File: src/rtl/player_health_controller.sv
// player_health_controller
// Turns collider hit events into player HP, invulnerability frames and death
// status, and reports the consumed bar width for the display stage.
// Optional feature: define PLAYER_KARMA_EN to split hit damage into 1 HP of
// immediate loss plus pending karma that drains every KR_TICKS game ticks.
// Without the macro, full damage applies at once and kr_amount is tied to 0.
//
// Handshake: there is no valid/ready pair; hit_pulse is the per-hit strobe,
// and every output is a register that updates on the edge after its cause.
module player_health_controller #(
  parameter int IS_SIM       = 0,
  parameter int TICK_DIV     = 1_000_000,
  parameter int TICK_DIV_SIM = 10,
  parameter int HP_RESET     = 92,
  parameter int INVULN_TICKS = 50,
  parameter int KR_TICKS     = 3
) (
  input  logic       clk,
  input  logic       clk_reset_n,
  input  logic       is_trigger_player,
  input  logic       reset_healt_status,
  input  logic [9:0] healt_bar_w,
  input  logic [6:0] healt_bar_sensitivity,
  output logic [9:0] hp,
  output logic [9:0] healt_bar_w_minus,
  output logic [9:0] kr_amount,
  output logic       hit_pulse,
  output logic       player_hurt,
  output logic       player_dead,
  output logic [1:0] state_dbg
);

  localparam int DIV = (IS_SIM != 0) ? TICK_DIV_SIM : TICK_DIV;
  localparam int CW  = (DIV > 1) ? $clog2(DIV) : 1;
  localparam int IW  = $clog2(INVULN_TICKS + 1);

  typedef enum logic [1:0] {
    ST_ALIVE  = 2'd0,
    ST_INVULN = 2'd1,
    ST_DEAD   = 2'd2
  } state_t;

  state_t        state_q, state_d;
  logic [CW-1:0] tick_cnt;
  logic          tick;
  logic [9:0]    hp_q, hp_d, hp_new, minus_q, dmg;
  logic [IW-1:0] inv_q, inv_d;
  logic          pulse_q, pulse_d, hurt_q, dead_q, hit;

  assign dmg  = {3'b000, healt_bar_sensitivity};
  assign tick = (tick_cnt == CW'(DIV - 1));

  // Free-running game tick divider; reload pulses never touch it.
  always_ff @(posedge clk or negedge clk_reset_n) begin
    if (!clk_reset_n) begin
      tick_cnt <= '0;
    end else if (tick) begin
      tick_cnt <= '0;
    end else begin
      tick_cnt <= tick_cnt + CW'(1);
    end
  end

`ifdef PLAYER_KARMA_EN
  localparam int KW = (KR_TICKS > 1) ? $clog2(KR_TICKS) : 1;
  logic [9:0]    kr_q, kr_d;
  logic [KW-1:0] drain_cnt;
  logic          drain_evt;
  logic [10:0]   kr_sum, kr_cap;

  assign drain_evt = tick && (drain_cnt == KW'(KR_TICKS - 1)) && (state_q != ST_DEAD);

  // Drain cadence counter: counts ticks while alive, restarts on reload.
  always_ff @(posedge clk or negedge clk_reset_n) begin
    if (!clk_reset_n) begin
      drain_cnt <= '0;
      kr_q      <= '0;
    end else begin
      kr_q <= kr_d;
      if (reset_healt_status) begin
        drain_cnt <= '0;
      end else if (tick && state_q != ST_DEAD) begin
        drain_cnt <= drain_evt ? '0 : drain_cnt + KW'(1);
      end
    end
  end

  assign kr_amount = kr_q;
`else
  assign kr_amount = '0;
`endif

  // Next-state, HP and invulnerability-counter decisions.
  always_comb begin
    state_d = state_q;
    hp_d    = hp_q;
    inv_d   = inv_q;
    pulse_d = 1'b0;
    hit     = 1'b0;
    hp_new  = hp_q;
`ifdef PLAYER_KARMA_EN
    kr_d    = kr_q;
    kr_sum  = {1'b0, kr_q} + {1'b0, dmg} - 11'd1;
    kr_cap  = '0;
`endif
    if (reset_healt_status) begin
      // Reload wins over any simultaneous hit.
      hp_d    = healt_bar_w;
      inv_d   = '0;
      state_d = (healt_bar_w == 10'd0) ? ST_DEAD : ST_ALIVE;
`ifdef PLAYER_KARMA_EN
      kr_d    = '0;
`endif
    end else begin
      case (state_q)
        ST_ALIVE: begin
          if (is_trigger_player) begin
            hit     = 1'b1;
            pulse_d = 1'b1;
`ifdef PLAYER_KARMA_EN
            // One HP now, the rest becomes karma capped so it cannot kill.
            if (dmg != 10'd0) begin
              hp_new = (hp_q > 10'd1) ? hp_q - 10'd1 : 10'd0;
              kr_cap = {1'b0, hp_new - 10'd1};
              if (hp_new == 10'd0) begin
                kr_d = '0;
              end else begin
                kr_d = (kr_sum > kr_cap) ? kr_cap[9:0] : kr_sum[9:0];
              end
            end
`else
            hp_new = (hp_q > dmg) ? hp_q - dmg : 10'd0;
`endif
            hp_d = hp_new;
            if (hp_new == 10'd0) begin
              state_d = ST_DEAD;
            end else begin
              state_d = ST_INVULN;
              inv_d   = IW'(INVULN_TICKS);
            end
          end
        end
        ST_INVULN: begin
          if (tick) begin
            if (inv_q <= IW'(1)) begin
              state_d = ST_ALIVE;
              inv_d   = '0;
            end else begin
              inv_d = inv_q - IW'(1);
            end
          end
        end
        ST_DEAD: begin
          state_d = ST_DEAD;
        end
        default: begin
          state_d = ST_ALIVE;
        end
      endcase
`ifdef PLAYER_KARMA_EN
      // Karma drain step; a hit in the same cycle takes precedence.
      if (drain_evt && !hit) begin
        if (hp_q == 10'd1) begin
          kr_d = '0;
        end else if (kr_q != 10'd0 && hp_q > 10'd1) begin
          hp_d = hp_q - 10'd1;
          kr_d = kr_q - 10'd1;
        end
      end
`endif
    end
  end

  // State and registered outputs; consumed width lags HP by one cycle.
  always_ff @(posedge clk or negedge clk_reset_n) begin
    if (!clk_reset_n) begin
      state_q <= ST_ALIVE;
      hp_q    <= 10'(HP_RESET);
      inv_q   <= '0;
      pulse_q <= 1'b0;
      hurt_q  <= 1'b0;
      dead_q  <= 1'b0;
      minus_q <= '0;
    end else begin
      state_q <= state_d;
      hp_q    <= hp_d;
      inv_q   <= inv_d;
      pulse_q <= pulse_d;
      hurt_q  <= (state_d == ST_INVULN);
      dead_q  <= (state_d == ST_DEAD);
      minus_q <= (hp_q > healt_bar_w) ? 10'd0 : healt_bar_w - hp_q;
    end
  end

  assign hp                = hp_q;
  assign healt_bar_w_minus = minus_q;
  assign hit_pulse         = pulse_q;
  assign player_hurt       = hurt_q;
  assign player_dead       = dead_q;
  assign state_dbg         = state_q;

endmodule

File: config.mk
export PLATFORM = ihp-sg13g2
export DESIGN_NAME = player_health_controller
export DESIGN_NICKNAME = d
export VERILOG_FILES = /design/src/rtl/player_health_controller.sv
export SDC_FILE = /design/constraint.sdc
export NUM_CORES = 1
export LEC_CHECK = 0
export ABC_CLOCK_PERIOD_IN_PS = 4150
export BUFFER_PORTS_ARGS = -buffer_cell sg13g2_buf_2
export CORE_MARGIN = 35
export CORE_UTILIZATION = 41
export DETAILED_ROUTE_END_ITERATION = 12
export HOLD_SLACK_MARGIN = 0.03
export PLACE_DENSITY = 0.61
export SLEW_MARGIN = 5
export SYNTH_ARGS = -nofsm -noshare
export SYNTH_HDL_FRONTEND = slang
export SYNTH_SLANG_ARGS = --single-unit
File: constraint.sdc
create_clock -name clk -period 4.15 [get_ports clk]
set_clock_uncertainty 0.15 [all_clocks]
set_input_delay 0.2075 -clock clk [delete_from_list [all_inputs] [get_ports clk]]
set_output_delay 0.2075 -clock clk [all_outputs]
set_load 0.02 [all_outputs]
File: ihp-sg13g2_excerpts/config.mk
# Some lines of ihp-sg13g2/config.mk
# The design's config.mk overrides what is set with ?=.
export DONT_USE_CELLS += \
sg13g2_lgcp_1 \
sg13g2_sighold \
sg13g2_slgcp_1 \
sg13g2_dfrbp_2
export MIN_ROUTING_LAYER    ?= Metal2
export MAX_ROUTING_LAYER    ?= Metal5
File: ihp-sg13g2_excerpts/tech.lef
# Some lines of ihp-sg13g2/lef/sg13g2_tech.lef
LAYER Metal1
  TYPE ROUTING ;
  DIRECTION HORIZONTAL ;
  PITCH 0.42 ;
  WIDTH 0.16 ;
END Metal1
LAYER Metal2
  TYPE ROUTING ;
  DIRECTION VERTICAL ;
  PITCH 0.48 ;
  WIDTH 0.20 ;
END Metal2
LAYER Metal3
  TYPE ROUTING ;
  DIRECTION HORIZONTAL ;
  PITCH 0.42 ;
  WIDTH 0.20 ;
END Metal3
LAYER Metal4
  TYPE ROUTING ;
  DIRECTION VERTICAL ;
  PITCH 0.48 ;
  WIDTH 0.20 ;
END Metal4
LAYER Metal5
  TYPE ROUTING ;
  DIRECTION HORIZONTAL ;
  PITCH 0.42 ;
  WIDTH 0.20 ;
END Metal5
# Some lines of ihp-sg13g2/lef/sg13g2_stdcell.lef
SITE CoreSite
  CLASS CORE ;
  SIZE 0.48 BY 3.78 ;
END CoreSite
File: ihp-sg13g2_excerpts/setRC.tcl
# Some lines of ihp-sg13g2/setRC.tcl
# kohm/um and pF/um, for estimates until the routed wires are extracted.
set_layer_rc -layer Metal2 -resistance 2.53519E-03 -capacitance 1.69121E-04
set_layer_rc -layer Metal3 -resistance 1.54329E-03 -capacitance 1.82832E-04
set_layer_rc -layer Metal4 -resistance 6.31424E-04 -capacitance 1.66454E-04
set_layer_rc -layer Metal5 -resistance 6.84051E-04 -capacitance 8.57431E-05
set_wire_rc -signal -resistance 2.07259E-03 -capacitance 1.73072E-04
set_wire_rc -clock -resistance 2.48603E-03 -capacitance 1.44812E-04
File: ihp-sg13g2_excerpts/cells.lib
/* Parts of the Liberty data used for synthesis and timing (excerpt, values as in the source). It
   holds, for a selection of cell families, the type with the most total area after synthesis of run
   1. It also covers part of the worst setup path after synthesis of run 1. Delay tables are given
   for some arcs of that path, cut to the rows and columns near its slews and loads. Of an arc's
   conditions, only those that set its delay on the path are kept. Everything else is left out. */
/* ihp-sg13g2/lib/sg13g2_stdcell_typ_1p20V_25C.lib */
library (sg13g2_stdcell_typ_1p20V_25C) {
  delay_model : table_lookup;
  capacitive_load_unit (1,pf);
  leakage_power_unit : "1pW";
  time_unit : "1ns";
  voltage_unit : "1V";
  nom_temperature : 25;
  nom_voltage : 1.2;
  operating_conditions (sg13g2_stdcell_typ_1p20V_25C) {
    process : 1;
    temperature : 25;
    voltage : 1.2;
  }
  lu_table_template (TIMING_DELAY_7x7ds1) {
    variable_1 : input_net_transition;
    variable_2 : total_output_net_capacitance;
  }
  cell (sg13g2_a21o_1) {
    area : 12.7008;
    pin (X) {
      direction : "output";
      function : "((A1*A2)+B1)";
      timing () {
        related_pin : "A2";
        timing_sense : positive_unate;
        timing_type : combinational;
        when : "!B1";
        cell_fall (TIMING_DELAY_7x7ds1) {
          index_1 ("0.0186, 0.0966, 0.174");
          index_2 ("0.001, 0.0234");
          values ( \
            "0.100553, 0.165033", \
            "0.131804, 0.196942", \
            "0.153553, 0.220067" \
          );
        }
      }
    }
    pin (A1) {
      direction : "input";
      capacitance : 0.00271758;
      rise_capacitance : 0.00270998;
      fall_capacitance : 0.00272519;
    }
    pin (A2) {
      direction : "input";
      capacitance : 0.00280734;
      rise_capacitance : 0.00285139;
      fall_capacitance : 0.00276328;
    }
    pin (B1) {
      direction : "input";
      capacitance : 0.00263163;
      rise_capacitance : 0.00269596;
      fall_capacitance : 0.00256731;
    }
  }
  cell (sg13g2_a221oi_1) {
    area : 14.5152;
    pin (Y) {
      direction : "output";
      function : "!((A1*A2)+(B1*B2)+C1)";
      timing () {
        related_pin : "C1";
        timing_sense : negative_unate;
        timing_type : combinational;
        when : "(!A1 * !A2 * B1 * !B2)";
        cell_fall (TIMING_DELAY_7x7ds1) {
          index_1 ("0.0966, 0.174");
          index_2 ("0.001, 0.0234, 0.039");
          values ( \
            "0.0502462, 0.123242, 0.160686", \
            "0.0637931, 0.158347, 0.202122" \
          );
        }
      }
    }
    pin (A1) {
      direction : "input";
      capacitance : 0.00296655;
      rise_capacitance : 0.00294125;
      fall_capacitance : 0.00299185;
    }
    pin (A2) {
      direction : "input";
      capacitance : 0.00300247;
      rise_capacitance : 0.00305076;
      fall_capacitance : 0.00295419;
    }
    pin (B1) {
      direction : "input";
      capacitance : 0.00292453;
      rise_capacitance : 0.00291621;
      fall_capacitance : 0.00293285;
    }
    pin (B2) {
      direction : "input";
      capacitance : 0.00302059;
      rise_capacitance : 0.00308525;
      fall_capacitance : 0.00295594;
    }
    pin (C1) {
      direction : "input";
      capacitance : 0.0028559;
      rise_capacitance : 0.00293337;
      fall_capacitance : 0.00277843;
    }
  }
  cell (sg13g2_dfrbpq_1) {
    area : 48.9888;
    cell_leakage_power : 510.516;
    pin (Q) {
      direction : "output";
      function : "IQ";
      timing () {
        related_pin : "CLK";
        timing_sense : non_unate;
        timing_type : rising_edge;
        cell_fall (TIMING_DELAY_7x7ds1) {
          index_1 ("0.0186, 0.0966");
          index_2 ("0.0234, 0.039, 0.0648");
          values ( \
            "0.209118, 0.243731, 0.300859", \
            "0.246853, 0.281603, 0.338701" \
          );
        }
      }
    }
    pin (CLK) {
      direction : "input";
      capacitance : 0.00276968;
      rise_capacitance : 0.00296935;
      fall_capacitance : 0.00253673;
    }
    pin (D) {
      direction : "input";
      capacitance : 0.00141962;
      rise_capacitance : 0.00140953;
      fall_capacitance : 0.00142972;
    }
    pin (RESET_B) {
      direction : "input";
      capacitance : 0.00508666;
      rise_capacitance : 0.00509659;
      fall_capacitance : 0.00507838;
    }
    ff (IQ,IQN) {
      clear : "RESET_B'";
      clocked_on : "CLK";
      next_state : "D";
    }
  }
  cell (sg13g2_nand4_1) {
    area : 10.8864;
    pin (Y) {
      direction : "output";
      function : "!(A*B*C*D)";
      timing () {
        related_pin : "D";
        timing_sense : negative_unate;
        timing_type : combinational;
        cell_fall (TIMING_DELAY_7x7ds1) {
          index_1 ("0.0186, 0.0966, 0.174");
          index_2 ("0.001, 0.0234");
          values ( \
            "0.0829563, 0.26089", \
            "0.108794, 0.289985", \
            "0.1265, 0.313436" \
          );
        }
      }
    }
    pin (A) {
      direction : "input";
      capacitance : 0.00287103;
      rise_capacitance : 0.00290247;
      fall_capacitance : 0.00283958;
    }
    pin (B) {
      direction : "input";
      capacitance : 0.00301034;
      rise_capacitance : 0.00310698;
      fall_capacitance : 0.00291369;
    }
    pin (C) {
      direction : "input";
      capacitance : 0.00302907;
      rise_capacitance : 0.00313842;
      fall_capacitance : 0.00291972;
    }
    pin (D) {
      direction : "input";
      capacitance : 0.00299934;
      rise_capacitance : 0.00312127;
      fall_capacitance : 0.00287742;
    }
  }
  cell (sg13g2_nor2_1) {
    area : 7.2576;
    cell_leakage_power : 82.9235;
    pin (Y) {
      direction : "output";
      function : "!(A+B)";
    }
    pin (A) {
      direction : "input";
      capacitance : 0.00304068;
      rise_capacitance : 0.00301218;
      fall_capacitance : 0.00306918;
    }
    pin (B) {
      direction : "input";
      capacitance : 0.00291906;
      rise_capacitance : 0.00299277;
      fall_capacitance : 0.00284534;
    }
  }
  cell (sg13g2_nor2_2) {
    area : 10.8864;
    pin (Y) {
      direction : "output";
      function : "!(A+B)";
      timing () {
        related_pin : "A";
        timing_sense : negative_unate;
        timing_type : combinational;
        cell_fall (TIMING_DELAY_7x7ds1) {
          index_1 ("0.0966, 0.174, 0.3294, 0.6408");
          index_2 ("0.0234, 0.039");
          values ( \
            "0.091966, 0.11369", \
            "0.119788, 0.147083", \
            "0.160538, 0.196736", \
            "0.21851, 0.269656" \
          );
        }
      }
    }
    pin (A) {
      direction : "input";
      capacitance : 0.00580332;
      rise_capacitance : 0.0057576;
      fall_capacitance : 0.00584904;
    }
    pin (B) {
      direction : "input";
      capacitance : 0.00560432;
      rise_capacitance : 0.00575112;
      fall_capacitance : 0.00545751;
    }
  }
  cell (sg13g2_nor4_2) {
    area : 21.7728;
    pin (Y) {
      direction : "output";
      function : "!(A+B+C+D)";
      timing () {
        related_pin : "D";
        timing_sense : negative_unate;
        timing_type : combinational;
        cell_rise (TIMING_DELAY_7x7ds1) {
          index_1 ("0.0966, 0.174");
          index_2 ("0.001, 0.0468");
          values ( \
            "0.0865372, 0.365531", \
            "0.10441, 0.392836" \
          );
        }
      }
    }
    pin (A) {
      direction : "input";
      capacitance : 0.00575888;
      rise_capacitance : 0.00569235;
      fall_capacitance : 0.0058254;
    }
    pin (B) {
      direction : "input";
      capacitance : 0.00571716;
      rise_capacitance : 0.00569981;
      fall_capacitance : 0.0057345;
    }
    pin (C) {
      direction : "input";
      capacitance : 0.00567206;
      rise_capacitance : 0.00570015;
      fall_capacitance : 0.00564397;
    }
    pin (D) {
      direction : "input";
      capacitance : 0.00553397;
      rise_capacitance : 0.00571868;
      fall_capacitance : 0.00534926;
    }
  }
  cell (sg13g2_o21ai_1) {
    area : 9.072;
    cell_leakage_power : 126.64;
    pin (Y) {
      direction : "output";
      function : "!((A1+A2)*B1)";
      timing () {
        related_pin : "A2";
        timing_sense : negative_unate;
        timing_type : combinational;
        cell_rise (TIMING_DELAY_7x7ds1) {
          index_1 ("0.0186, 0.0966");
          index_2 ("0.001, 0.0234");
          values ( \
            "0.0584838, 0.216364", \
            "0.0878974, 0.251992" \
          );
        }
      }
    }
    pin (A1) {
      direction : "input";
      capacitance : 0.00337155;
      rise_capacitance : 0.00346418;
      fall_capacitance : 0.00327892;
    }
    pin (A2) {
      direction : "input";
      capacitance : 0.0033406;
      rise_capacitance : 0.00352754;
      fall_capacitance : 0.00315366;
    }
    pin (B1) {
      direction : "input";
      capacitance : 0.00320963;
      rise_capacitance : 0.00329962;
      fall_capacitance : 0.00311964;
    }
  }
  cell (sg13g2_xnor2_1) {
    area : 14.5152;
    cell_leakage_power : 194.767;
    pin (Y) {
      direction : "output";
      function : "!(A^B)";
    }
    pin (A) {
      direction : "input";
      capacitance : 0.00562179;
      rise_capacitance : 0.00565498;
      fall_capacitance : 0.0055886;
    }
    pin (B) {
      direction : "input";
      capacitance : 0.00508831;
      rise_capacitance : 0.00510961;
      fall_capacitance : 0.00506701;
    }
  }
}
Word-level counts from Yosys, hierarchy flattened
Index checks and enable logic that the tools add are counted.
Storage, ports and cells
  flip-flop bits (word level): 51
  input port bits: 21
  output and inout bits: 35
  logic and storage cells: 53
Cells by class
  add/subtract/negate cells: 4
  order comparisons: 3
  equality and inequality tests: 8
  multiplexer cells: 22
  reduce and logical (&&, ||, !) cells: 8
Operators with widths (number)
  $mux 10: 5
  $mux 6: 5
  $add 20x1->20 const B: 1
  $eq 20x20->1 const B: 1
  $logic_not 10->1: 2
  $mux 20: 1
  $mux 2: 6
  $pmux 6 s2: 1
  $gt 10x10->1: 1
  $gt 10x7->1: 1
  $sub 10x10->10: 1
  $sub 10x7->10: 1
  $ne 3x3->1 const B: 3
  $le 6x1->1 const B: 1
  $pmux 2 s3: 1
  $sub 6x1->6 const B: 1
  $eq 2x1->1 const B: 2
  $eq 2x2->1 const B: 2
  $reduce_and 4->1: 1
  $reduce_bool 2->1: 2
  $mux 1: 3
  $reduce_bool 3->1: 1
  $logic_not 2->1: 1
  $reduce_and 2->1: 1

Depth between registers and ports, before layout
Gate-level depths: netlist of run 1.
  word-level depth: 8
  depth in mapped cells: 10
  mapped depth without buffers: 9

Least setup slack after synthesis of run 1
Ideal clock, no wire load.
  path kind: reg2reg
  start: register hp_q[0] (netlist: hp[0])
  end: register inv_q[0]
  library setup time: 127 ps
  data arrival time: 1506 ps
  required time: 3873 ps
  setup slack: 2366 ps
  stages on the path, launching flop included: 10
  buffers on the path: 0
  clock period less this slack: 1784 ps
  cells stage by stage: dfrbpq_1 > nand2b_2 > a221oi_1 > a221oi_1 > o21ai_1 > nand4_1 > nor4_2 > nor2_2 > a21o_1 > o21ai_1
Between the ends
  word-level cells in the longest chain between the ends: 5
  elaborated cells between the ends (all ways): 6
  classes of those cells: 1 x add/sub; 1 x order compare; 1 x eq/ne; 1 x mux; 2 x reduce/logical
RTL lines
  start: declaration: line 46  | logic [9:0] hp_q, hp_d, hp_new, minus_q, dmg;
  start signal: assignment: line 178  | hp_q <= 10'(HP_RESET);
  start signal: assignment: line 186  | hp_q <= hp_d;
  $sub 10x7->10 or $gt 10x7->1 (tied branches): line 132  | hp_new = (hp_q > dmg) ? hp_q - dmg : 10'd0;
  $mux 10 *: line 132
  $logic_not 10->1 *: line 135  | if (hp_new == 10'd0) begin
  $ne 3x3->1 (no source line) *
  $reduce_and 4->1 (no source line) *
  end signal: assignment: line 187  | inv_q <= inv_d;
  end: declaration: line 47  | logic [IW-1:0] inv_q, inv_d;
Every way passes the cells marked *; elsewhere a longest branch is shown, timed or not.
A chain may end at the register's enable or synchronous reset.

Worst setup path in the final report of run 1
  start: register hp_q[0] (netlist: hp[0])
  end: register hp_q[9] (netlist: hp[9])
Between the ends
  word-level cells in the longest chain between the ends: 5
  elaborated cells between the ends (all ways): 6
  classes of those cells: 1 x add/sub; 1 x order compare; 4 x mux
RTL lines
  $sub 10x7->10 or $gt 10x7->1 (tied branches): line 132
  $mux 10 *: line 132
  $mux 10 *
  $mux 10 *: line 115  | case (state_q)
  $mux 10 *: line 106  | if (reset_healt_status) begin
Every way passes the cells marked *; elsewhere a longest branch is shown, timed or not. The select of a mux whose other input is x is not followed.

The excerpt's cells in the synthesized netlist of run 1
Cells by type
  dfrbpq_1: number 49, total area 2400.5 um^2
  xnor2_1: number 26, total area 377.4 um^2
  nor2_1: number 51, total area 370.1 um^2
  o21ai_1: number 29, total area 263.1 um^2
  a221oi_1: number 8, total area 116.1 um^2
  nor4_2: number 3, total area 65.3 um^2
  nand4_1: number 4, total area 43.5 um^2
  a21o_1: number 3, total area 38.1 um^2
  nor2_2: number 1, total area 10.9 um^2
  types not in the excerpt (22): number 197, total area 1801.4 um^2
  all cells: number 371, total area 5486.4 um^2

Slew, load and delay along the worst setup path after synthesis of run 1
Ideal clock, no wire load.
Start of the path
  path kind: reg2reg
  clock arrival at the launching flip-flop: 0.0000 ns
Arc by arc
  dfrbpq_1: timing arc CLK to Q, transitions rise to fall, input slew 0.0000 ns, fanout 7, load 0.0383 pF, arc delay 0.2330 ns
  nand2b_2: timing arc A_N to Y, transitions fall to fall, input slew 0.1228 ns, fanout 4, load 0.0140 pF, arc delay 0.1611 ns
  a221oi_1: timing arc B1 to Y, transitions fall to rise, input slew 0.0580 ns, fanout 2, load 0.0059 pF, arc delay 0.1530 ns
  a221oi_1: timing arc C1 to Y, transitions rise to fall, input slew 0.1436 ns, fanout 3, load 0.0096 pF, arc delay 0.0916 ns
  o21ai_1: timing arc A1 to Y, transitions fall to rise, input slew 0.1025 ns, fanout 1, load 0.0031 pF, arc delay 0.1120 ns
  nand4_1: timing arc D to Y, transitions rise to fall, input slew 0.0741 ns, fanout 2, load 0.0084 pF, arc delay 0.1605 ns
  nor4_2: timing arc D to Y, transitions fall to rise, input slew 0.1311 ns, fanout 6, load 0.0207 pF, arc delay 0.2162 ns
  nor2_2: timing arc A to Y, transitions rise to fall, input slew 0.2395 ns, fanout 10, load 0.0296 pF, arc delay 0.1494 ns
  a21o_1: timing arc A2 to X, transitions fall to fall, input slew 0.1032 ns, fanout 3, load 0.0093 pF, arc delay 0.1577 ns
  o21ai_1: timing arc A2 to Y, transitions fall to rise, input slew 0.0462 ns, fanout 1, load 0.0014 pF, arc delay 0.0718 ns
At the end point
  data arrival time: 1.5065 ns
  required time: 3.8728 ns
  setup slack: 2.3663 ns

==> results of run 1 <==
how the worst max path moves through the flow:
stage               slack, ns  cells past startpoint       end                      from
floorplan                2.37                      9  inv_q[0]                     hp[0]
finish                   1.99                     10     hp[9]                     hp[0]
detailed placement       2.05                     10  inv_q[2]                     hp[2]
global placement         2.15                     11  inv_q[0]  healt_bar_sensitivity[2]
global route             1.84                     10  inv_q[2]                     hp[2]
CTS                      2.03                     10  inv_q[2]                     hp[2]
kinds of logic (layout without fill, tap and decap cells):
group           after synthesis  after routing  share of synthesized area (%)
mux                           1              1                          0.331
simple gates                163            163                           26.3
buf+inv                      45            109                           5.52
flops                        49             49                           43.8
xor+xnor                     42             42                           11.1
compound gates               70             70                           12.9
other cells                   1             10                          0.132
cell type report:
type                    count  area share (%)
multi-input cells         276            44.8
flip-flops and latches     49            38.8
repair buffers             67            10.2
inverters                  26            2.29
clock buffers               9            2.11
tie cells                  10            1.17
clock inverters             7           0.615
layer usage:
metal,vias to the layer above,global-route usage (%)
Metal2,1185,10.1
Metal1,1416,-
Metal5,-,0
Metal3,24,7.73
Metal4,0,0
state kept, by name (all words and copies together) (netlist names):
signal and count:
hp 10, tick_cnt 20, healt_bar_w_minus 10, player_dead 1
state_dbg 1, hit_pulse 1, inv_q 6
worst max-delay path, cell delays in order, from the launching register on:
cell           delay [ns]
dfrbpq_1             0.24
nand2b_2             0.17
a221oi_1             0.18
a21oi_1              0.10
a221oi_1             0.24
nor2_1               0.12
nor2_1               0.11
o21ai_1              0.17
o21ai_1              0.13
o21ai_1              0.07
dlygate4sd3_1        0.38
placed cells by master, fill, tap and decap left out:
cell type      synthesis  final
mux2_1                 1      1
nor2b_1                7      7
inv_1                 26     33
and3_1                 1      1
and4_1                 6      6
dfrbpq_1              49     49
tielo                  1     10
a221oi_1               8      8
and2_1                 9      9
o21ai_1               29     29
nand2_1               35     35
nand2b_1               9      9
nand4_1                4      4
nor4_2                 3      3
dlygate4sd3_1          0      7
buf_2                  0     45
buf_4                  1      9
a22oi_1                9      9
xor2_1                16     16
buf_1                 17     15
a21oi_1               21     21
nand3_1               11     11
nor3_2                 1      1
nor4_1                 7      7
nor2_1                51     51
nor2_2                 1      1
or4_1                  2      2
a21o_1                 3      3
xnor2_1               26     26
nand2b_2               1      1
or2_1                  5      5
nor3_1                10     10
power by group through the flow:
| stage | clock network, W | logic (W) | registers [W] |
|---|---|---|---|
| after floorplan | 0 | 0.000170 | 0.000758 |
| after global placement | 0 | 0.000283 | 0.000739 |
| after global routing | 0.000221 | 0.000320 | 0.000734 |
| after CTS | 0.000205 | 0.000289 | 0.000730 |
| after detailed placement | 0 | 0.000283 | 0.000739 |
| final | 0.000195 | 0.000285 | 0.000730 |
stage by stage:
stage	instance area, sq um	util, %	hold slack [ns]	total power, W
after detailed placement	5910	46.8	0.125	0.00102
final	6190	49.0	0.0518	0.00121
after global routing	6190	49.0	0.0436	0.00127
after global placement	5910	46.8	0.123	0.00102
after floorplan	5550	-	0.109	0.000928
after CTS	6190	49.0	0.0338	0.00122
timing repair:
| item | in CTS | in global routing |
|---|---|---|
| hold endpoints to repair | 8 | 0 |
| hold buffers | 7 | 0 |
| resized for setup | 0 | 0 |
==> impl_metrics.toml, run 1 <==
[run_status]
status = "complete, no violations"

[grt]
antenna_found_initial = 0
grt_max_degree = 9
grt-ovfl-total = 0
grt_pass1_vias = 2708
grt_pass1_wl_microns = 17300
grtUsageTotal_pct = 4.41

[hold_path]
hold_depth = 3
min_path_type = "in2reg"
min_to = "hp[2]"
hp-start = "healt_bar_w[2]"

[power]
swShare_pct = 25.4
p_leak_nw = 426
pwr-share-clk_pct = 16.1
power_frac_seq_pct = 60.3
vdd.ir_drop.worst_uv = 1460
p_per_area_nw_per_um2 = 196
power.net_switching_w = 0.000307
power.internal_w = 0.000903
pwr-share-comb_pct = 23.6

[worst_setup_path]
cp.arrival_ns = 2.13
crit_fanout = 7
r2r_start = "hp[0]"
worst_r2r_path_depth = 10
worst_ep_required_time_ns = 4.12
ff2ff_setup_slack_ns = 1.99
worstSetupPathType = "reg2reg"
r2r_end = "hp[9]"
crit_path_start_kind = "flop"
cp-end-kind = "flop"

[placed_design]
placed_cells = 421
io_buffers = 45
post-place-ws_ns = 2.05
dp_hpwl_microns = 9040
place.gp.congestion = 0.516

[sta]
drv_fanout = 0
slew_violations = 0
finalSetupTns_ns = 0
slew_headroom_pct = 87.1
finalHoldViolCount = 0
rsz0062_at_grt = "no"
setup_violations = 0
fmax_ghz = 0.464
tightest_slew_ns = 0.323
fin_crit_sh_pct = 51.9
layout_min_cycle_time_ns = 2.16
worst_slack_ns = 1.99

[die]
core_sq_um = 12600
io_pins = 56
nWellTaps = 0
die_x_microns = 186
initial_core_util_pct = 43.4
std_cell_rows = 29
die_h_microns = 186
die_area_sq_um = 34500

[clock_tree]
post-cts-setup-buffer-count = 0
htreeDepth = 3
cts_sinks = 49
cts_made_buffers = 9
cts_tree = "built"
root_buffer = "buf_4"
insertion_delay_ns = 0.23
cts.clk_slew.worst_paths_ns = 0.05
clockBufferDepth = 2

[drt]
dr.pass1.iters = 4
routed.top_layer = "Metal4"
drc = 0
wl_per_cell_microns = 25.1
wl_metal4_microns = 103
vias = 2625
wl_microns = 11200
drtAntennaViolNets = 0
viasPerCell = 5.91
wl_metal2_microns = 5700
wl_metal3_microns = 5360
drtIter0Drc = 109

[layout]
regArea_sq_um = 2400
syn_to_final_growth_pct = 12.8
finalNonFillerCells = 444
diodes = 0
fillers = 765
drive_gt1_share_pct = 13.5
multi_input_area_sq_um = 2780
fin_nets = 460

[yosys]
synth_area_leaders = "dfrbpq_1 (44%), xnor2_1 (6.9%), nor2_1 (6.7%)"
yosys_register_bits = 49
synth_warnings = 1
syn_area_sq_um = 5490
syn_avg_cell_area_sq_um = 14.8
synth_top_cell_by_area = "dfrbpq_1"
synth_top_area_share_pct = 43.8
synth_cell_types = 31
yosysSeqAreaShare_pct = 43.8
ys.flop_type = "dfrbpq_1"
synthTopCellsByCount = "nor2_1 (51), dfrbpq_1 (49), nand2_1 (35)"
yosysMostFrequentCell = "nor2_1"
postSynthCellCount = 371

[run]
drv_cap = 0
(Power assumes the default switching activity.)
==> run 2: changes to the inputs <==
Settings changed: ABC_AREA set to 1, ABC_CLOCK_PERIOD_IN_PS 4150 to 1900, PLACE_DENSITY 0.61 to 0.64.
Clock period 4.15 ns to 1.9 ns, I/O delays scaled along.
==> run 2 against run 1 <==
Worst setup slack got worse by 1.9 ns. Clock power rose by 120%. Routed wire length is 2.7% lower. Total power rose to 2.7 times the previous value. Area after synthesis down 7.2%. Cell area down 1.3%. Via count is 5.6% lower. Register-to-register slack got worse by 1.9 ns. Non-clock buffer count up 21. Global-route usage down 0.12 points. Sequential share of layout area increased by 0.58 points.
==> impl_metrics.toml, run 2 <==
[run_status]
status = "complete, no violations"

[clock_tree]
insertion_delay_ns = 0.24
clockBufferDepth = 2
cts_made_buffers = 9
cts_tree = "built"
htreeDepth = 3
cts.clk_slew.worst_paths_ns = 0.05
cts_sinks = 49
root_buffer = "buf_4"

[layout]
fillers = 687
multi_input_area_sq_um = 2410
diodes = 0
layout_commonest_cell = "nand2_1"
top_register = "tick_cnt"
finish.instance_area_sq_um = 6110
fin_util_pct = 51.9
regArea_sq_um = 2410
drive_gt1_share_pct = 18.5
fin_nets = 470
final_cell_mix = "nand2_1 (74), dfrbpq_1 (46), buf_2 (46)"
finalNonFillerCells = 454
largest_register_ffs = 20
syn_to_final_growth_pct = 20.1

[drt]
wl_per_cell_microns = 23.9
wl_microns = 10900
wl_metal4_microns = 121
drc = 0
vias = 2477
wl_metal2_microns = 5670
wl_metal3_microns = 5060
drtIter0Drc = 63
dr.pass1.iters = 4
viasPerCell = 5.46
drtAntennaViolNets = 0

[yosys]
synth_cell_types = 27
synth_warnings = 1
ys.flop_type = "dfrbpq_1"
yosys.area_share.simple_pct = 30.4
synth_xor_area_share_pct = 10.3
yosysMostFrequentCell = "nand2_1"
synthMuxAreaShare_pct = 0
postSynthCellCount = 354
syn_area_sq_um = 5090
synth_area_leaders = "dfrbpq_1 (47%), nand2_1 (11%), xnor2_1 (6.8%)"
yosysSeqAreaShare_pct = 47.2
synth_comb_area_leader = "simple AND/OR/NAND/NOR gates"
yosys_register_bits = 49
synth_top_cell_by_area = "dfrbpq_1"
synth_compound_area_share_pct = 6.02
syn_avg_cell_area_sq_um = 14.4
synthTopCellsByCount = "nand2_1 (79), dfrbpq_1 (49), inv_1 (39)"
synth_top_area_share_pct = 47.2

[die]
die_h_microns = 181
io_pins = 56
die_area_sq_um = 32900
initial_core_util_pct = 43.2
die_x_microns = 181
std_cell_rows = 28
nWellTaps = 0
core_sq_um = 11800

[sta]
fin_crit_sh_pct = 95.1
finalHoldViolCount = 0
drv_fanout = 0
slew_headroom_pct = 90.1
slew_violations = 0
setup_violations = 0
fmax_ghz = 0.554
tightest_slew_ns = 0.249
layout_min_cycle_time_ns = 1.81

[worst_setup_path]
slowest_delay_ns = 0.36
worstSetupPathType = "in2reg"
cpMaxStageDelayCell = "dlygate4sd3_1"
cp-end-kind = "flop"
worst_ep_required_time_ns = 1.87
r2r_start = "tick_cnt[0]"
crit_fanout = 4
crit_path_start_kind = "input pin"
ff2ff_setup_slack_ns = 0.13
path_cells = "dlygate4sd3_1 > buf_2 > nand2_1 > a21oi_2 > nor2b_1 > nor2b_2 > nand2_1 > nand3_1 > nand3_1 > nand3_1 > nand2_2 > nand2_1 > nand2_2 > nand3_1 > buf_1 > nand3_1 > nand2_1"
cp.arrival_ns = 1.77
crit_top_cell = "nand3_1"
r2r_end = "tick_cnt[19]"
worst_r2r_path_depth = 15

[power]
p_leak_nw = 383
power.net_switching_w = 0.000977
swShare_pct = 29.9
power.internal_w = 0.00229
pwr-share-clk_pct = 13.0
power_frac_seq_pct = 54.9
vdd.ir_drop.worst_uv = 11000
p_total_w = 0.00327
p_per_area_nw_per_um2 = 534
pwr-share-comb_pct = 32.1

[grt]
grt_pass1_wl_microns = 16200
grt_pass1_vias = 2554
grt-ovfl-total = 0
grtUsageTotal_pct = 4.29
antenna_found_initial = 0
grt_max_degree = 9

[run]
drv_cap = 0

[placed_design]
placed_area_sq_um = 5600
dp_hpwl_microns = 8490
place.gp.congestion = 0.525
placed_cells = 413
io_buffers = 45

[hold_path]
min_to = "healt_bar_w_minus[1]"
min_path_type = "in2reg"
hold_depth = 4
hp-start = "healt_bar_w[0]"
-- run 2: metal layers --
metal   global-route usage [%]  part of all wire, %  vias to the layer above
Metal3                    7.44                   47                       23
Metal4                       0                  1.1                        3
Metal2                    9.96                   52                     1103
Metal1                       -                    -                     1348
Metal5                       0                0.064                        -
-- run 2: cell type report --
type	instances	area share (%)
Tie cell	10	1.19
Multi-Input combinational cell	252	39.5
Clock inverter	7	0.623
Timing Repair Buffer	88	13.7
Sequential cell	49	39.4
Inverter	39	3.50
Clock buffer	9	2.14
-- run 2: logic make-up (layout without fill, tap and decap cells) --
| kind of cell | after synthesis | count (layout) |
|---|---|---|
| XOR/XNOR | 36 | 36 |
| AND/OR/NAND/NOR | 184 | 184 |
| other | 1 | 10 |
| buffers and inverters | 52 | 143 |
| AO/OA/AOI/OAI | 32 | 32 |
| flip-flops | 49 | 49 |
-- run 2: power by group through the flow --
stage / registers (W) / clock network, W / logic, W
2_1_floorplan: 0.00186 / 0 / 0.000610
3_3_place_gp: 0.00180 / 0 / 0.000988
3_5_place_dp: 0.00181 / 0 / 0.00100
4_1_cts: 0.00179 / 0.000442 / 0.00102
5_1_grt: 0.00181 / 0.000477 / 0.00117
6_report: 0.00179 / 0.000424 / 0.00105
-- run 2: worst max-delay path by stage --
stage                         endpoint  slack (ns)                startpoint
after global placement    tick_cnt[19]        0.04               tick_cnt[0]
after CTS                 tick_cnt[19]       0.003               tick_cnt[0]
final                         inv_q[3]        0.09  healt_bar_sensitivity[0]
after global routing      tick_cnt[19]       -0.03               tick_cnt[0]
after detailed placement  tick_cnt[19]       -0.01               tick_cnt[0]
after floorplan           tick_cnt[19]        0.22               tick_cnt[0]
-- run 2: worst max-delay path, delay by kind of cell --
family                 cells  cell delay, ns
AO/OA/AOI/OAI              1            0.07
buffers and inverters      3            0.57
AND/OR/NAND/NOR           13            1.05
-- run 2: repair_timing --
action / in CTS / in global routing
hold buffers: 12 / 0
pin swaps: 2 / 7
setup buffers: 2 / 12
endpoints found under the setup margin: 1 / 25
resized for setup: 0 / 16
hold endpoints to repair: 17 / 0
-- run 2: stage by stage --
stage,TNS (ns),worst slack (ns),hold WS [ns]
2_1_floorplan,0,0.216,0.0260
3_3_place_gp,0,0.0378,0.120
3_5_place_dp,-0.0103,-0.0103,0.122
4_1_cts,0,0.00272,0.0399
5_1_grt,-0.0685,-0.0273,0.0399
6_report,0,0.0940,0.0520
==> run 3: changes to the inputs <==
Settings changed: CORE_ASPECT_RATIO set to 1.1.
==> run 3 against run 2 <==
Worst hold slack improved by 0.0065 ns. Sequential cell count did not move. Total power increased by 0.21%. Combinational power about the same. Critical path depth stayed put. Register-to-register slack worse by 0.06 ns. Sequential power barely moved. Clock power up 0.9%. Final cell count grew 0.44%. Via count up 2.0%. Clock-buffer cell count did not move. Worst setup slack lost 0.019 ns. Critical endpoint is now tick_cnt[17].
==> impl_metrics.toml, run 3 (synthesis gave the netlist of run 2 again) <==
[drt]
wl_metal4_microns = 226
wl_metal3_microns = 4910
drtIter0Drc = 80
viasPerCell = 5.54
wl_microns = 10600
wl_metal2_microns = 5420
wl_per_cell_microns = 23.2
vias = 2526
drc = 0
drtAntennaViolNets = 0
dr.pass1.iters = 4

[die]
die_x_microns = 176
die_h_microns = 187
io_pins = 56
initial_core_util_pct = 42.3
std_cell_rows = 30
core_sq_um = 12000
nWellTaps = 0
die_area_sq_um = 32900

[run_status]
status = "complete, no violations"

[worst_setup_path]
worstSetupPathType = "reg2reg"
r2r_start = "tick_cnt[1]"
worst_ep_required_time_ns = 1.86
worst-path-buf-inv = 2
critPathLaunch = "tick_cnt[1]"
crit_family = "simple AND/OR/NAND/NOR gates"
crit_top_cell = "nand2_2"
path_cells = "nand2_2 > nor2b_2 > nand2_2 > nor2b_2 > nand2_2 > nor2b_2 > nand2_2 > nor2b_2 > nand2_2 > nor2_2 > buf_1 > nand2_1 > nor3_2 > nand4_1 > inv_1 > o21ai_1 > nor2b_1"
crit_fanout = 3
crit_path_start_kind = "flop"
ff2ff_setup_slack_ns = 0.07
cp.arrival_ns = 1.79
r2r_end = "tick_cnt[17]"
worst_r2r_path_depth = 17
cp-end-kind = "flop"
slowest_delay_ns = 0.20
cpMaxStageDelayCell = "dfrbpq_2"

[sta]
timing.hold.ws_ns = 0.0585
fmax_ghz = 0.548
finalHoldViolCount = 0
layout_min_cycle_time_ns = 1.83
setup_violations = 0
fin_crit_sh_pct = 96.1
drv_fanout = 0
tightest_slew_ns = 0.263
finalSetupTns_ns = 0
slew_violations = 0
slew_headroom_pct = 89.5

[grt]
grt_max_degree = 9
grt-ovfl-total = 0
antenna_found_initial = 0
grt_pass1_wl_microns = 15700
grt_pass1_vias = 2484
grtUsageTotal_pct = 4.23

[layout]
finish.instance_area_sq_um = 6170
fin_util_pct = 51.3
finalNonFillerCells = 456
final_cell_mix = "nand2_1 (74), dfrbpq_1 (47), buf_2 (47)"
top_register = "tick_cnt"
fin_nets = 472
drive_gt1_share_pct = 18.9
diodes = 0
layout_commonest_cell = "nand2_1"
syn_to_final_growth_pct = 21.1
largest_register_ffs = 20

[clock_tree]
htreeDepth = 3
cts.clk_slew.worst_paths_ns = 0.05
root_buffer = "buf_4"
cts_sinks = 49
clockBufferDepth = 2
cts_tree = "built"
cts_made_buffers = 9
insertion_delay_ns = 0.24

[hold_path]
min_to = "healt_bar_w_minus[1]"
min_path_type = "in2reg"
hp-start = "healt_bar_w[0]"
hold_depth = 4

[placed_design]
place.gp.congestion = 0.516
placed_cells = 410
io_buffers = 45
placed_area_sq_um = 5580
dp_hpwl_microns = 8350

[power]
p_per_area_nw_per_um2 = 531
pwr-share-clk_pct = 13.1
power_frac_seq_pct = 54.6
p_leak_nw = 393
power.internal_w = 0.00230
pwr-share-comb_pct = 32.3
power.net_switching_w = 0.000967
swShare_pct = 29.5
vdd.ir_drop.worst_uv = 4600

[run]
drv_cap = 0
==> run 3: how the worst max path moves through the flow <==
stage | to | slack, ns | cells after the start
after floorplan | tick_cnt[19] | 0.22 | 15
after global placement | tick_cnt[19] | 0.12 | 15
after detailed placement | tick_cnt[19] | 0.03 | 15
after CTS | tick_cnt[19] | 0.02 | 15
after global routing | tick_cnt[17] | -0.04 | 17
final | tick_cnt[17] | 0.07 | 17
==> run 3: area by class of cell <==
type                            instances  area, sq um
Inverter                               39          214
Tie cell                               10         72.6
Sequential cell                        49         2400
Clock buffer                            9          131
Timing Repair Buffer                   90          889
Fill cell                             717         5860
Multi-Input combinational cell        252         2420
Clock inverter                          7         38.1
==> run 3: worst register-to-register path, delay by kind of cell, from the launching register on <==
family	cells	stage delay, ns
AO/OA/AOI/OAI	1	0.06
flip-flops	1	0.20
AND/OR/NAND/NOR	14	1.11
buffers and inverters	2	0.17
==> run 3: timing repair <==
action | in CTS | in global routing
hold buffers | 15 | 0
hold endpoints to repair | 22 | 0
setup buffers | 0 | 16
gates resized for setup | 0 | 17
setup endpoints to repair | 0 | 24
==> run 3: power by group through the flow <==
| stage | clock network [W] | registers (W) | logic [W] |
|---|---|---|---|
| 2_1_floorplan | 0 | 0.00186 | 0.000610 |
| 3_3_place_gp | 0 | 0.00180 | 0.000988 |
| 3_5_place_dp | 0 | 0.00181 | 0.000998 |
| 4_1_cts | 0.000440 | 0.00179 | 0.00103 |
| 5_1_grt | 0.000480 | 0.00181 | 0.00119 |
| 6_report | 0.000428 | 0.00179 | 0.00106 |
==> run 3: metal layers <==
| metal | part of all wire [%] | track usage [%] |
|---|---|---|
| Metal5 | 0 | 0 |
| Metal4 | 2.1 | 0 |
| Metal3 | 47 | 7.10 |
| Metal2 | 51 | 10.2 |
==> run 3: per-stage QoR <==
stage / power (W) / setup WS, ns
finish: 0.00327 / 0.0747
global route: 0.00348 / -0.0417
CTS: 0.00325 / 0.0160
detailed placement: 0.00280 / 0.0296
global placement: 0.00279 / 0.115
floorplan: 0.00247 / 0.216
